### config.mk
export PLATFORM = ihp-sg13g2
export DESIGN_NAME = sprite_blitter_flat
export DESIGN_NICKNAME = d
export VERILOG_FILES = /design/src/rtl/gpu_pkg.sv /design/src/rtl/sprite_blitter_if.sv /design/src/rtl/sprite_addr_gen.sv /design/src/rtl/sprite_blitter.sv /design/src/flat_wrapper.sv
export SDC_FILE = /design/constraint.sdc
export NUM_CORES = 1
export LEC_CHECK = 0
export BUFFER_PORTS_ARGS = -buffer_cell sg13g2_buf_4
export CAP_MARGIN = 0
export CORE_MARGIN = 24
export CORE_UTILIZATION = 45
export DETAILED_ROUTE_END_ITERATION = 7
export PLACE_DENSITY = 0.69
export SETUP_SLACK_MARGIN = 0.3
export SYNTH_ARGS = -nofsm -noshare
export SYNTH_HDL_FRONTEND = slang
export SYNTH_SLANG_ARGS = --single-unit
### constraint.sdc
create_clock -name CLK -period 1.8 [get_ports CLK]
set_clock_uncertainty 0.2 [all_clocks]
set_input_delay 0.54 -clock CLK [delete_from_list [all_inputs] [get_ports CLK]]
set_output_delay 0.54 -clock CLK [all_outputs]
set_load 0.005 [all_outputs]
### src/rtl/gpu_pkg.sv
// Shared GPU definitions: sprite geometry, screen defaults and the blitter state encoding.
package gpu_pkg;
  localparam int SPRITE_DIM = 32;
  localparam int SPRITE_BITS = 5;
  localparam logic [3:0] TRANSPARENT_COLOR = 4'b0000;
  localparam int SCREEN_W_DEFAULT = 640;
  localparam int SCREEN_H_DEFAULT = 480;
  localparam int ADDR_W_DEFAULT = 19;

  typedef enum logic [1:0] {
    BLIT_IDLE,
    BLIT_SCAN,
    BLIT_DRAIN,
    BLIT_FINISH
  } blit_state_t;
endpackage

### src/rtl/sprite_blitter_if.sv
// Framebuffer write port. A beat transfers on a cycle where FB_WE && FB_READY;
// once FB_WE is raised, FB_ADDR/FB_DATA hold stable until FB_READY accepts the beat.
interface sprite_blitter_if #(
  parameter int ADDR_W = 19
) ();
  logic              FB_WE;
  logic [ADDR_W-1:0] FB_ADDR;
  logic [3:0]        FB_DATA;
  logic              FB_READY;

  modport master (output FB_WE, output FB_ADDR, output FB_DATA, input FB_READY);
  modport slave  (input FB_WE, input FB_ADDR, input FB_DATA, output FB_READY);
endinterface

### src/rtl/sprite_addr_gen.sv
// Sprite scan counters (ROW fastest, then CLM), incremental line base and on-screen test
// for the pixel currently presented to the image decoder.
module sprite_addr_gen
  import gpu_pkg::*;
#(
  parameter int SCREEN_W = SCREEN_W_DEFAULT,
  parameter int SCREEN_H = SCREEN_H_DEFAULT,
  parameter int ADDR_W   = ADDR_W_DEFAULT
) (
  input  logic                   clk,
  input  logic                   rst,
  input  logic                   load,
  input  logic                   step,
  input  logic [9:0]             pos_x,
  input  logic [9:0]             pos_y,
  output logic [SPRITE_BITS-1:0] clm,
  output logic [SPRITE_BITS-1:0] row,
  output logic [ADDR_W-1:0]      addr,
  output logic                   on_screen,
  output logic                   last
);
  localparam logic [SPRITE_BITS-1:0] MAX_IDX = SPRITE_BITS'(SPRITE_DIM - 1);

  logic [9:0]        base_x;
  logic [9:0]        base_y;
  logic [ADDR_W-1:0] line_base;
  logic [10:0]       tgt_x;
  logic [10:0]       tgt_y;

  // 11-bit sums so a sprite hanging past the right/bottom edge never wraps back on screen.
  assign tgt_x     = {1'b0, base_x} + {6'd0, row};
  assign tgt_y     = {1'b0, base_y} + {6'd0, clm};
  assign on_screen = (tgt_x < 11'(SCREEN_W)) && (tgt_y < 11'(SCREEN_H));
  assign addr      = line_base + ADDR_W'(tgt_x);
  assign last      = (clm == MAX_IDX) && (row == MAX_IDX);

  always_ff @(posedge clk) begin
    if (rst) begin
      base_x    <= '0;
      base_y    <= '0;
      line_base <= '0;
      clm       <= '0;
      row       <= '0;
    end else if (load) begin
      base_x    <= pos_x;
      base_y    <= pos_y;
      clm       <= '0;
      row       <= '0;
      // The only multiply happens once per draw; the scan loop just adds SCREEN_W per line.
      line_base <= ADDR_W'(pos_y) * ADDR_W'(SCREEN_W);
    end else if (step && !last) begin
      row <= row + 1'b1;
      if (row == MAX_IDX) begin
        clm       <= clm + 1'b1;
        line_base <= line_base + ADDR_W'(SCREEN_W);
      end
    end
  end
endmodule

### src/rtl/sprite_blitter.sv
// Sprite blitter: scans one 32x32 sprite through the image decoder and streams opaque,
// on-screen pixels into the framebuffer through a two-stage (present / write) pipeline.
module sprite_blitter
  import gpu_pkg::*;
#(
  parameter int         SCREEN_W    = SCREEN_W_DEFAULT,
  parameter int         SCREEN_H    = SCREEN_H_DEFAULT,
  parameter int         ADDR_W      = ADDR_W_DEFAULT,
  parameter logic [3:0] TRANSPARENT = TRANSPARENT_COLOR
) (
  input  logic                   CLK,
  input  logic                   RST,
  input  logic                   START,
  input  logic [9:0]             IMG_ID_IN,
  input  logic [9:0]             POS_X,
  input  logic [9:0]             POS_Y,
  output logic [SPRITE_BITS-1:0] CLM,
  output logic [SPRITE_BITS-1:0] ROW,
  output logic [9:0]             IMG_ID,
  input  logic [3:0]             COLOR,
  sprite_blitter_if.master       fb,
  output logic                   BUSY,
  output logic                   DONE
);
  blit_state_t       state;
  logic              s1_valid;
  logic              wr_flag;
  logic [ADDR_W-1:0] s1_addr;
  logic [3:0]        s1_data;
  logic [9:0]        img_id;
  logic              busy;
  logic              done;

  logic [ADDR_W-1:0] gen_addr;
  logic              on_screen;
  logic              last;
  logic              advance;
  logic              load;
  logic              step;

  // A beat retires unless a real write is waiting on FB_READY; skipped pixels never wait.
  assign advance = !(fb.FB_WE && !fb.FB_READY);
  assign load    = (state == BLIT_IDLE) && START;
  assign step    = (state == BLIT_SCAN) && advance;

  sprite_addr_gen #(
    .SCREEN_W (SCREEN_W),
    .SCREEN_H (SCREEN_H),
    .ADDR_W   (ADDR_W)
  ) u_addr_gen (
    .clk       (CLK),
    .rst       (RST),
    .load      (load),
    .step      (step),
    .pos_x     (POS_X),
    .pos_y     (POS_Y),
    .clm       (CLM),
    .row       (ROW),
    .addr      (gen_addr),
    .on_screen (on_screen),
    .last      (last)
  );

  assign fb.FB_WE   = s1_valid && wr_flag;
  assign fb.FB_ADDR = s1_addr;
  assign fb.FB_DATA = s1_data;
  assign IMG_ID     = img_id;
  assign BUSY       = busy;
  assign DONE       = done;

  always_ff @(posedge CLK) begin
    if (RST) begin
      state    <= BLIT_IDLE;
      s1_valid <= 1'b0;
      wr_flag  <= 1'b0;
      s1_addr  <= '0;
      s1_data  <= '0;
      img_id   <= '0;
      busy     <= 1'b0;
      done     <= 1'b0;
    end else begin
      case (state)
        BLIT_IDLE: begin
          done <= 1'b0;
          if (START) begin
            img_id <= IMG_ID_IN;
            busy   <= 1'b1;
            state  <= BLIT_SCAN;
          end
        end
        BLIT_SCAN: begin
          if (advance) begin
            s1_valid <= 1'b1;
            s1_addr  <= gen_addr;
            s1_data  <= COLOR;
            wr_flag  <= (COLOR != TRANSPARENT) && on_screen;
            if (last) state <= BLIT_DRAIN;
          end
        end
        BLIT_DRAIN: begin
          if (advance) begin
            s1_valid <= 1'b0;
            wr_flag  <= 1'b0;
            busy     <= 1'b0;
            done     <= 1'b1;
            state    <= BLIT_FINISH;
          end
        end
        BLIT_FINISH: begin
          done  <= 1'b0;
          state <= BLIT_IDLE;
        end
        default: state <= BLIT_IDLE;
      endcase
    end
  end
endmodule
### src/flat_wrapper.sv
// flat-port wrapper written by rule: the top's interface ports become plain ports
module sprite_blitter_flat import gpu_pkg::*;
#(
  parameter int         SCREEN_W    = SCREEN_W_DEFAULT,
  parameter int         SCREEN_H    = SCREEN_H_DEFAULT,
  parameter int         ADDR_W      = ADDR_W_DEFAULT,
  parameter logic [3:0] TRANSPARENT = TRANSPARENT_COLOR
)
  (CLK, RST, START, IMG_ID_IN, POS_X, POS_Y, CLM, ROW, IMG_ID, COLOR, BUSY, DONE, fb_FB_WE, fb_FB_ADDR, fb_FB_DATA, fb_FB_READY);
  sprite_blitter_if #(.ADDR_W(ADDR_W)) fb_i ();
  input  logic CLK;
  input  logic RST;
  input  logic START;
  input  logic [9:0] IMG_ID_IN;
  input  logic [9:0] POS_X;
  input  logic [9:0] POS_Y;
  output logic [SPRITE_BITS-1:0] CLM;
  output logic [SPRITE_BITS-1:0] ROW;
  output logic [9:0] IMG_ID;
  input  logic [3:0] COLOR;
  output logic BUSY;
  output logic DONE;
  output wire logic [$bits(fb_i.FB_WE)-1:0] fb_FB_WE;
  output wire logic [$bits(fb_i.FB_ADDR)-1:0] fb_FB_ADDR;
  output wire logic [$bits(fb_i.FB_DATA)-1:0] fb_FB_DATA;
  input wire logic [$bits(fb_i.FB_READY)-1:0] fb_FB_READY;
  assign fb_FB_WE = fb_i.FB_WE;
  assign fb_FB_ADDR = fb_i.FB_ADDR;
  assign fb_FB_DATA = fb_i.FB_DATA;
  assign fb_i.FB_READY = fb_FB_READY;
  sprite_blitter #(.SCREEN_W(SCREEN_W), .SCREEN_H(SCREEN_H), .ADDR_W(ADDR_W), .TRANSPARENT(TRANSPARENT)) u_core (.CLK(CLK), .RST(RST), .START(START), .IMG_ID_IN(IMG_ID_IN), .POS_X(POS_X), .POS_Y(POS_Y), .CLM(CLM), .ROW(ROW), .IMG_ID(IMG_ID), .COLOR(COLOR), .fb(fb_i), .BUSY(BUSY), .DONE(DONE));
endmodule
==> qor.yml, run 1 <==
floorplanning:
  initial_core_util_pct: 46.5
  core_area_mm2: 0.0201
  io_pins: 84
  die_h_um: 192
  die_w_um: 192
  die_area_mm2: 0.0370
  taps: 0
  rows: 37
synth:
  synth.distinct_cells: 37
  avgSynthCellArea_um2: 14.6
  netlist_area_mm2: 0.00936
  syn-instance-count: 643
  ys.flop_type: "dfrbpq_1"
  synth.yosys.seq_area_share_pct: 42.4
  ys_ff_latch: 81
  ys_warn_count: 1
worst_setup_path:
  critPathKind: "reg2reg"
  path_common_cell: "buf_2"
  cp_max_fo: 4
  crit_slowest_cell: "dfrbpq_1"
  cp-end-kind: "flip-flop"
  crit_path_max_incr_delay_ns: 0.18
  required_ns: 1.76
  critPathArrivalTime_ns: 1.72
  r2r_slack_ns: 0.04
  crit_chain: "buf_2, and2_1, a221oi_1, buf_2, a21oi_2, a221oi_1, buf_2, buf_2, nand2_2, o21ai_1, nand3_1, a21oi_1"
  start_kind: "flip-flop"
  r2r_cells: 12
final_layout:
  antennaDiodeCount: 0
  area_delta_synth_final_pct: 34.4
  design_area_mm2: 0.0126
  nets: 928
  drive_gt1_share_pct: 21.8
detailed_routing:
  metal2Wirelength_um: 10700
  drt_iter0_markers: 213
  drc_errors: 0
  wl_per_cell_um: 21.8
  vias_per_cell: 5.52
  ant_nets: 0
  vias: 4981
  first_pass_iters: 4
  wl_metal4_um: 313
  wl_metal3_um: 8660
  highest_layer: "Metal5"
  wl_um: 19700
cts:
  h-tree-depth: 4
  cts_sinks: 81
  cts_tree: "done"
  numCtsBuffers: 17
  cts_hold_buf: 0
  cts_root_buffer: "buf_8"
  clk_path_buf_depth: 2
  clkTransAtPathRegs_ns: 0.03
  worstSkewPairLatency_ns: 0.30
global_route:
  grt_use_total_pct: 7.23
  grt_pass1_wl_um: 31100
  grt-ovfl-total: 0
  grt_pass1_vias: 5059
  antenna_found_initial: 0
  grt_max_degree: 17
timing:
  min_period_over_period_pct: 97.6
  drv_slew: 0
  max_freq_mhz: 569
  setup_viol: 0
  period_minus_slack_ns: 1.76
  rsz0062_at_grt: "yes"
  setup_tns_ns: 0
  worstMarginPinSlew_ns: 0.313
  relSlewSlack_pct: 87.5
  fanout_violations: 1
  hold_viol: 0
  worst_slack_ns: 0.0428
power_and_ir_drop:
  max-vdd-ir-drop_uv: 4180
  p_leak_nw: 560
  powerDensity_mw_per_mm2: 401
  total_power_mw: 5.05
hold_path:
  min-delay-path-class: "reg2reg"
  hold_depth: 2
placed_design:
  post_dp_cell_area_mm2: 0.0112
  dp_slack_ns: -0.127
  port_buffers: 83
  hpwl_um: 15400
  place_congestion: 0.552
run_status:
  failed_checks: "fanout limit"
  status: "finished, violations left"
flow_run:
  maxCapViolCount: 0
==> layer usage <==
metal | vias up | GRT usage, %
Metal5 | - | 0
Metal4 | 2 | 0.0486
Metal3 | 88 | 11.5
Metal2 | 2225 | 18.1
Metal1 | 2666 | -
==> critical path: cells and delay by family (launching register included) <==
family,cells,cell delay [ns]
AO/OA/AOI/OAI,5,0.52
flip-flops,1,0.18
buffers and inverters,4,0.45
AND/OR/NAND/NOR,3,0.26
==> what timing repair did <==
action / in CTS / in global routing
resized for setup: 25 / 28
setup buffers: 22 / 9
pin swaps: 25 / 31
setup endpoints to repair: 36 / 53
==> registers in the layout (all words and copies together), names as in the netlist, 2 cells and up <==
register                     cells
u_core.IMG_ID                   10
u_core.fb.FB_ADDR               19
u_core.fb.FB_DATA                4
u_core.state                     2
u_core.u_addr_gen.base_x        10
u_core.u_addr_gen.base_y        10
u_core.u_addr_gen.clm            5
u_core.u_addr_gen.line_base     12
u_core.u_addr_gen.row            5
==> where the power goes <==
group / switching [mW] / total, mW / internal (mW)
Combinational: 0.247 / 0.476 / 0.229
Clock: 0.606 / 1.96 / 1.35
Sequential: 0.0536 / 2.61 / 2.55
==> placed cells by master (no fill, tap or decap), drive strengths merged <==
cell      n
or2       9
a21oi    71
xnor2    26
nor2     41
a21o     14
buf     226
nand3    31
nand4    11
mux2      2
and4      2
and2     15
or3       4
xor2     16
o21ai    42
nor3     40
nand2b    8
inv      34
a221oi    7
nor4      5
tiehi    81
and3      3
nand2   115
nand3b    9
nor2b     6
a22oi     4
dfrbpq   81
==> kinds of logic after synthesis <==
kind of cell           Yosys count  synth area share (%)
AND/OR/NAND/NOR                299                  27.2
AO/OA/AOI/OAI                  138                  14.6
flip-flops                      81                  42.4
buffers and inverters           80                  8.82
XOR/XNOR                        42                  6.51
multiplexers                     2                 0.388
other                            1                0.0775
==> synth_stat cells (2+ instances only) <==
cell type  instances  area (um^2)
or3_1              3         38.1
xor2_1            16          232
nand4_1           11          120
a21o_1            13          165
nor2b_1            6         54.4
or2_2              3         32.7
and3_1             3         38.1
buf_8             12          283
buf_2              5         45.4
buf_1             38          276
nand3b_1           9          114
nor3_1            39          354
nand3_1           31          281
nand2_1          115          835
nand2b_1           8         72.6
o21ai_1           42          381
xnor2_1           26          377
dfrbpq_1          81         3970
or2_1              6         54.4
a221oi_1           7          102
a22oi_1            4         43.4
a21oi_1           67          608
and2_1            14          127
inv_1             19          103
nor4_1             5         54.4
mux2_1             2         36.3
a21oi_2            4         58.1
nor2_1            41          298
buf_4              5         72.6
==> path summary, 6_finish.rpt <==
check | from | end
setup reg to reg | u_core.u_addr_gen.base_x[1] | u_core.wr_flag
hold / removal | u_core.fb.FB_ADDR[2] | u_core.fb.FB_ADDR[2]
hold reg to reg | u_core.fb.FB_ADDR[2] | u_core.fb.FB_ADDR[2]
setup / recovery | u_core.u_addr_gen.base_x[1] | u_core.wr_flag
==> area by class of cell <==
cell class / count / area, um^2
Clock buffer: 17 / 749
Clock inverter: 15 / 81.6
Fill cell: 1037 / 7550
Inverter: 19 / 103
Multi-Input combinational cell: 481 / 4730
Sequential cell: 81 / 3980
Tie cell: 81 / 588
Timing Repair Buffer: 209 / 2360
==> stage by stage <==
stage | util (%) | hold WS (ns) | cells
after floorplan | - | 0.0765 | 723
after global placement | 55.8 | 0.0877 | 840
after detailed placement | 55.8 | 0.0881 | 840
after CTS | 61.5 | 0.0965 | 894
after global routing | 62.5 | 0.111 | 903
final | 62.5 | 0.0949 | 903
No activity file was read; power rests on OpenSTA's default activity.
==> inputs of run 2 (changes only) <==
- CTS_BUF_LIST: not set -> sg13g2_buf_4 sg13g2_buf_8
==> run 2 against run 1 <==
Net effect: the flow still finishes with violations (fanout limit); highest routed layer is now Metal4; register-to-register slack worse by 0.02 ns; maximum frequency fell by 0.87%; hold slack improved by 0.00097 ns; utilization up 0.57 points; die area is the same; largest cell class unchanged; critical path depth unchanged; sequential share of layout area down 0.30 points; wire length up 3.2%; global-route usage rose by 0.053 points; critical path type unchanged.
==> qor.yml, run 2 (synthesized netlist as in run 1, its figures left out) <==
run_status:
  status: "finished, violations left"
  failed_checks: "fanout limit"
cts:
  numCtsBuffers: 17
  cts_tree: "done"
  cts_root_buffer: "buf_8"
  clk_path_buf_depth: 2
  cts_sinks: 81
  h-tree-depth: 4
  worstSkewPairLatency_ns: 0.23
  clkTransAtPathRegs_ns: 0.03
global_route:
  grt_max_degree: 17
  grt-ovfl-total: 0
  grt_use_total_pct: 7.29
  grt_pass1_wl_um: 31200
  grt_pass1_vias: 5079
  antenna_found_initial: 0
detailed_routing:
  ant_nets: 0
  wl_per_cell_um: 22.2
  drc_errors: 0
  wl_um: 20300
  first_pass_iters: 5
  drt_iter0_markers: 237
  vias_per_cell: 5.52
  vias: 5053
final_layout:
  nets: 941
  layout_commonest_cell: "nand2_1"
  drive_gt1_share_pct: 23.5
  antennaDiodeCount: 0
  largest_reg_flops: 19
  final_cell_mix: "107 x nand2_1, 83 x buf_4, 83 x buf_1"
  design_area_mm2: 0.0127
  area_delta_synth_final_pct: 35.7
worst_setup_path:
  critPathKind: "reg2reg"
  critical_path_cell_count: 12
  path_common_cell: "buf_2"
  r2r_end: "u_core.fb.FB_ADDR[11]"
  startpoint: "u_core.u_addr_gen.row[1]"
  crit_path_max_incr_delay_ns: 0.20
  r2r-start: "u_core.u_addr_gen.row[1]"
  required_ns: 1.71
  cp_top_family: "compound AO/OA/AOI/OAI gates"
  crit_end: "u_core.fb.FB_ADDR[11]"
  cp-end-kind: "flip-flop"
  start_kind: "flip-flop"
  critPathArrivalTime_ns: 1.69
  cp_num_buf_inv: 4
  crit_slowest_cell: "dfrbpq_2"
  r2r_slack_ns: 0.03
  crit_chain: "or2_1, a221oi_1, buf_2, a21oi_2, a221oi_1, buf_2, a21oi_2, o21ai_1, buf_2, buf_1, nand3_1, nand3_1"
  cp_max_fo: 8
  r2r_cells: 12
power_and_ir_drop:
  intPower_mw: 3.51
  powerDensity_mw_per_mm2: 340
  switchingPower_mw: 0.809
  swShare_pct: 18.7
  pwr-share-seq_pct: 60.3
  p_leak_nw: 552
  p_clk_share_pct: 28.1
  max-vdd-ir-drop_uv: 2850
  p_comb_share_pct: 11.6
placed_design:
  hpwl_um: 15400
  dp_slack_ns: -0.127
  place_congestion: 0.552
  port_buffers: 83
  post_dp_cell_area_mm2: 0.0112
timing:
  rsz0062_at_grt: "yes"
  worst_slack_ns: 0.0275
  worstMarginPinSlew_ns: 0.292
  max_freq_mhz: 564
  period_minus_slack_ns: 1.77
  min_period_over_period_pct: 98.5
  hold_viol: 0
  setup_viol: 0
  relSlewSlack_pct: 88.3
  drv_slew: 0
  setup_tns_ns: 0
  fanout_violations: 1
floorplanning:
  taps: 0
  die_area_mm2: 0.0370
  rows: 37
  core_area_mm2: 0.0201
  initial_core_util_pct: 46.5
  io_pins: 84
  die_w_um: 192
  die_h_um: 192
hold_path:
  min-delay-path-class: "reg2reg"
flow_run:
  maxCapViolCount: 0
## run 2: tightest hold or removal path, cell delays in order (launching register included)
cell	delay (ns)
dfrbpq_1	0.18
nand2_1	0.04
a21oi_1	0.05
## run 2: how the worst min path moves through the flow
stage	start	endpoint	cells past startpoint
2_1_floorplan	u_core.u_addr_gen.base_y[8]	u_core.u_addr_gen.base_y[8]	2
3_3_place_gp	u_core.fb.FB_ADDR[3]	u_core.fb.FB_ADDR[3]	2
3_5_place_dp	u_core.fb.FB_ADDR[2]	u_core.fb.FB_ADDR[2]	2
4_1_cts	u_core.fb.FB_ADDR[2]	u_core.fb.FB_ADDR[2]	2
5_1_grt	u_core.u_addr_gen.base_y[8]	u_core.u_addr_gen.base_y[8]	2
6_report	u_core.fb.FB_ADDR[2]	u_core.fb.FB_ADDR[2]	2
## run 2: power groups by stage
stage                     Sequential [mW]  Combinational (mW)  Clock [mW]
after floorplan                      2.61               0.310           0
after CTS                            2.61               0.472        1.25
final                                2.61               0.502        1.21
after global placement               2.62               0.451           0
after detailed placement             2.63               0.461           0
after global routing                 2.62               0.556        1.33
## run 2: stage by stage
stage               utilization (%)  power (mW)  instances  hold slack, ns
floorplan                         -        2.92        723          0.0765
global placement               55.8        3.07        840          0.0877
detailed placement             55.8        3.09        840          0.0881
CTS                            60.0        4.32        893          0.0972
global route                   63.1        4.50        916           0.113
finish                         63.1        4.32        916          0.0958
## run 2: area by class of cell
| cell class | instances | area [um^2] |
|---|---|---|
| fill | 1034 | 7440 |
| inverter | 19 | 103 |
| timing repair buffer | 222 | 2780 |
| clock inverter | 15 | 81.6 |
| tie | 81 | 588 |
| clock buffer | 17 | 401 |
| multi-input combinational | 481 | 4770 |
| sequential | 81 | 3980 |
## run 2: repair_timing
item / in CTS / in global routing
setup endpoints to repair: 43 / 55
pin swaps: 25 / 30
resized for setup: 32 / 57
setup buffers: 21 / 23
hold buffers: 0 / 0
cloned: 0 / 0
## run 2: metal layers
metal	track usage [%]	routed length, um
Metal3	11.7	8740
Metal2	18.1	11100
Metal4	0.0365	509
Metal5	0	0
==> inputs of run 3 (changes only) <==
==> constraint.sdc (replaced) <==
create_clock -name CLK -period 1.8 [get_ports CLK]
set_clock_uncertainty 0.2 [all_clocks]
set_input_delay 0.27 -clock CLK [delete_from_list [all_inputs] [get_ports CLK]]
set_output_delay 0.27 -clock CLK [all_outputs]
set_load 0.005 [all_outputs]
==> run 3 against run 2 <==
Net effect: the flow finishes with violations (fanout limit, setup timing); register-to-register slack lost 0.07 ns; sequential share of layout area grew 0.23 points; first-iteration DRC count grew 22%; maximum frequency shrank 3.6%; final cell count grew 0.66%; die area is the same; largest power group unchanged; total power grew 0.23%; utilization shrank 0.49 points; via count grew 3.8%; worst setup slack lost 0.065 ns.
==> qor.yml, run 3 (synthesized netlist as in run 1, its figures left out) <==
final_layout:
  layout_commonest_cell: "nand2_1"
  antennaDiodeCount: 0
  final_cell_mix: "107 x nand2_1, 102 x buf_1, 85 x buf_4"
  drive_gt1_share_pct: 20.7
  largest_reg_flops: 19
  fin_cells: 922
  nets: 947
  design_area_mm2: 0.0126
  fillCellCount: 1062
  final_util_pct: 62.6
  area_delta_synth_final_pct: 34.6
global_route:
  grt_max_degree: 17
  grt_use_total_pct: 7.49
  grt-ovfl-total: 0
  grt_pass1_vias: 5007
  grt_pass1_wl_um: 32000
  antenna_found_initial: 0
worst_setup_path:
  crit_chain: "or2_1, a221oi_1, buf_2, buf_1, buf_1, buf_1, buf_1, buf_1, buf_1, buf_2, nor2_2, nor3_2, nand2b_1, nand3b_1, a21oi_1, nor3_1"
  cp_max_fo: 3
  critPathKind: "reg2reg"
  required_ns: 1.71
  path_common_cell: "buf_1"
  r2r_slack_ns: -0.04
  startpoint: "u_core.u_addr_gen.row[1]"
  start_kind: "flip-flop"
  r2r_end: "u_core.fb.FB_ADDR[5]"
  crit_slowest_cell: "dfrbpq_2"
  r2r_cells: 16
  crit_end: "u_core.fb.FB_ADDR[5]"
  r2r-start: "u_core.u_addr_gen.row[1]"
  critPathArrivalTime_ns: 1.75
  cp-end-kind: "flip-flop"
  crit_path_max_incr_delay_ns: 0.20
detailed_routing:
  wl_per_cell_um: 23.0
  drt_iter0_markers: 289
  first_pass_iters: 4
  highest_layer: "Metal5"
  drc_errors: 0
  wl_um: 21200
  vias: 5243
  wl_metal4_um: 1050
  ant_nets: 0
  metal2Wirelength_um: 11700
  vias_per_cell: 5.69
  wl_metal3_um: 8500
cts:
  numCtsBuffers: 17
  clkTransAtPathRegs_ns: 0.03
  h-tree-depth: 4
  worstSkewPairLatency_ns: 0.23
  cts_tree: "done"
  cts_root_buffer: "buf_8"
  cts_sinks: 81
  clk_path_buf_depth: 2
power_and_ir_drop:
  powerDensity_mw_per_mm2: 344
  max-vdd-ir-drop_uv: 5260
  p_leak_nw: 550
  total_power_mw: 4.33
floorplanning:
  die_area_mm2: 0.0370
  rows: 37
  core_area_mm2: 0.0201
  taps: 0
  initial_core_util_pct: 46.5
  die_w_um: 192
  die_h_um: 192
  io_pins: 84
hold_path:
  hold_start: "POS_X[6]"
  min-delay-path-class: "in2reg"
timing:
  worstMarginPinSlew_ns: 0.209
  relSlewSlack_pct: 91.7
  fanout_violations: 1
  setup_viol: 4
  worst_slack_ns: -0.0380
  drv_slew: 0
  period_minus_slack_ns: 1.84
  max_freq_mhz: 544
  hold_viol: 0
  min_period_over_period_pct: 102
  rsz0062_at_grt: "yes"
  fin_worst_hold_slack_ns: 0.0127
  setup_tns_ns: -0.0928
placed_design:
  port_buffers: 83
  dp_slack_ns: 0.0164
  placed_cells: 825
  post_dp_cell_area_mm2: 0.0111
  place_congestion: 0.546
  hpwl_um: 15400
run_status:
  status: "finished, violations left"
  failed_checks: "fanout limit, setup timing"
flow_run:
  maxCapViolCount: 0
## run 3: cell count changes in the layout (fill, tap and decap cells not counted), moves of 3 or more
| cell | change |
|---|---|
| buf_8 | -8 |
| buf_2 | -16 |
| nor3_1 | +3 |
| nor3_2 | -3 |
| buf_1 | +19 |
| buf_16 | -3 |
| dlygate4sd3_1 | +12 |
## run 3: area by class of cell
type / count / area (um^2) / area share [%]
clock buffers: 17 / 401 / 3.18
clock inverters: 15 / 81.6 / 0.648
inverters: 19 / 103 / 0.821
multi-input cells: 481 / 4780 / 37.9
flip-flops and latches: 81 / 3980 / 31.5
tie cells: 81 / 588 / 4.66
repair buffers: 228 / 2670 / 21.2
## run 3: worst max-delay path, delay by kind of cell (launching register included)
kind,cells,cell delay (ns)
and+or+nand+nor,6,0.44
buffers and inverters,8,0.62
AOI/OAI and AO/OA,2,0.26
DFF,1,0.20
## run 3: how the worst min path moves through the flow
stage	endpoint	slack, ns	cells after the start
after CTS	u_core.IMG_ID[3]	0.0003	3
final	u_core.u_addr_gen.base_x[6]	0.01	3
after global routing	u_core.IMG_ID[8]	0.001	3
after floorplan	u_core.u_addr_gen.base_y[8]	0.08	2
after global placement	u_core.u_addr_gen.base_y[5]	0.09	2
after detailed placement	u_core.fb.FB_ADDR[4]	0.09	2
## run 3: layer usage
layer,vias to the layer above,GRT usage (%)
Metal4,4,0.134
Metal2,2335,19.9
Metal5,-,0
Metal1,2700,-
Metal3,204,11.0
## run 3: timing repair
action,CTS,global route
resized for setup,24,56
setup endpoints to repair,32,53
setup buffers,39,14
hold buffers,9,3
endpoints found under the hold margin,9,3
pin swaps,25,34
## run 3: power breakdown
group / switching [mW] / internal [mW] / total [mW]
clock: 0.514 / 0.713 / 1.23
combinational: 0.258 / 0.240 / 0.499
sequential: 0.0536 / 2.55 / 2.61
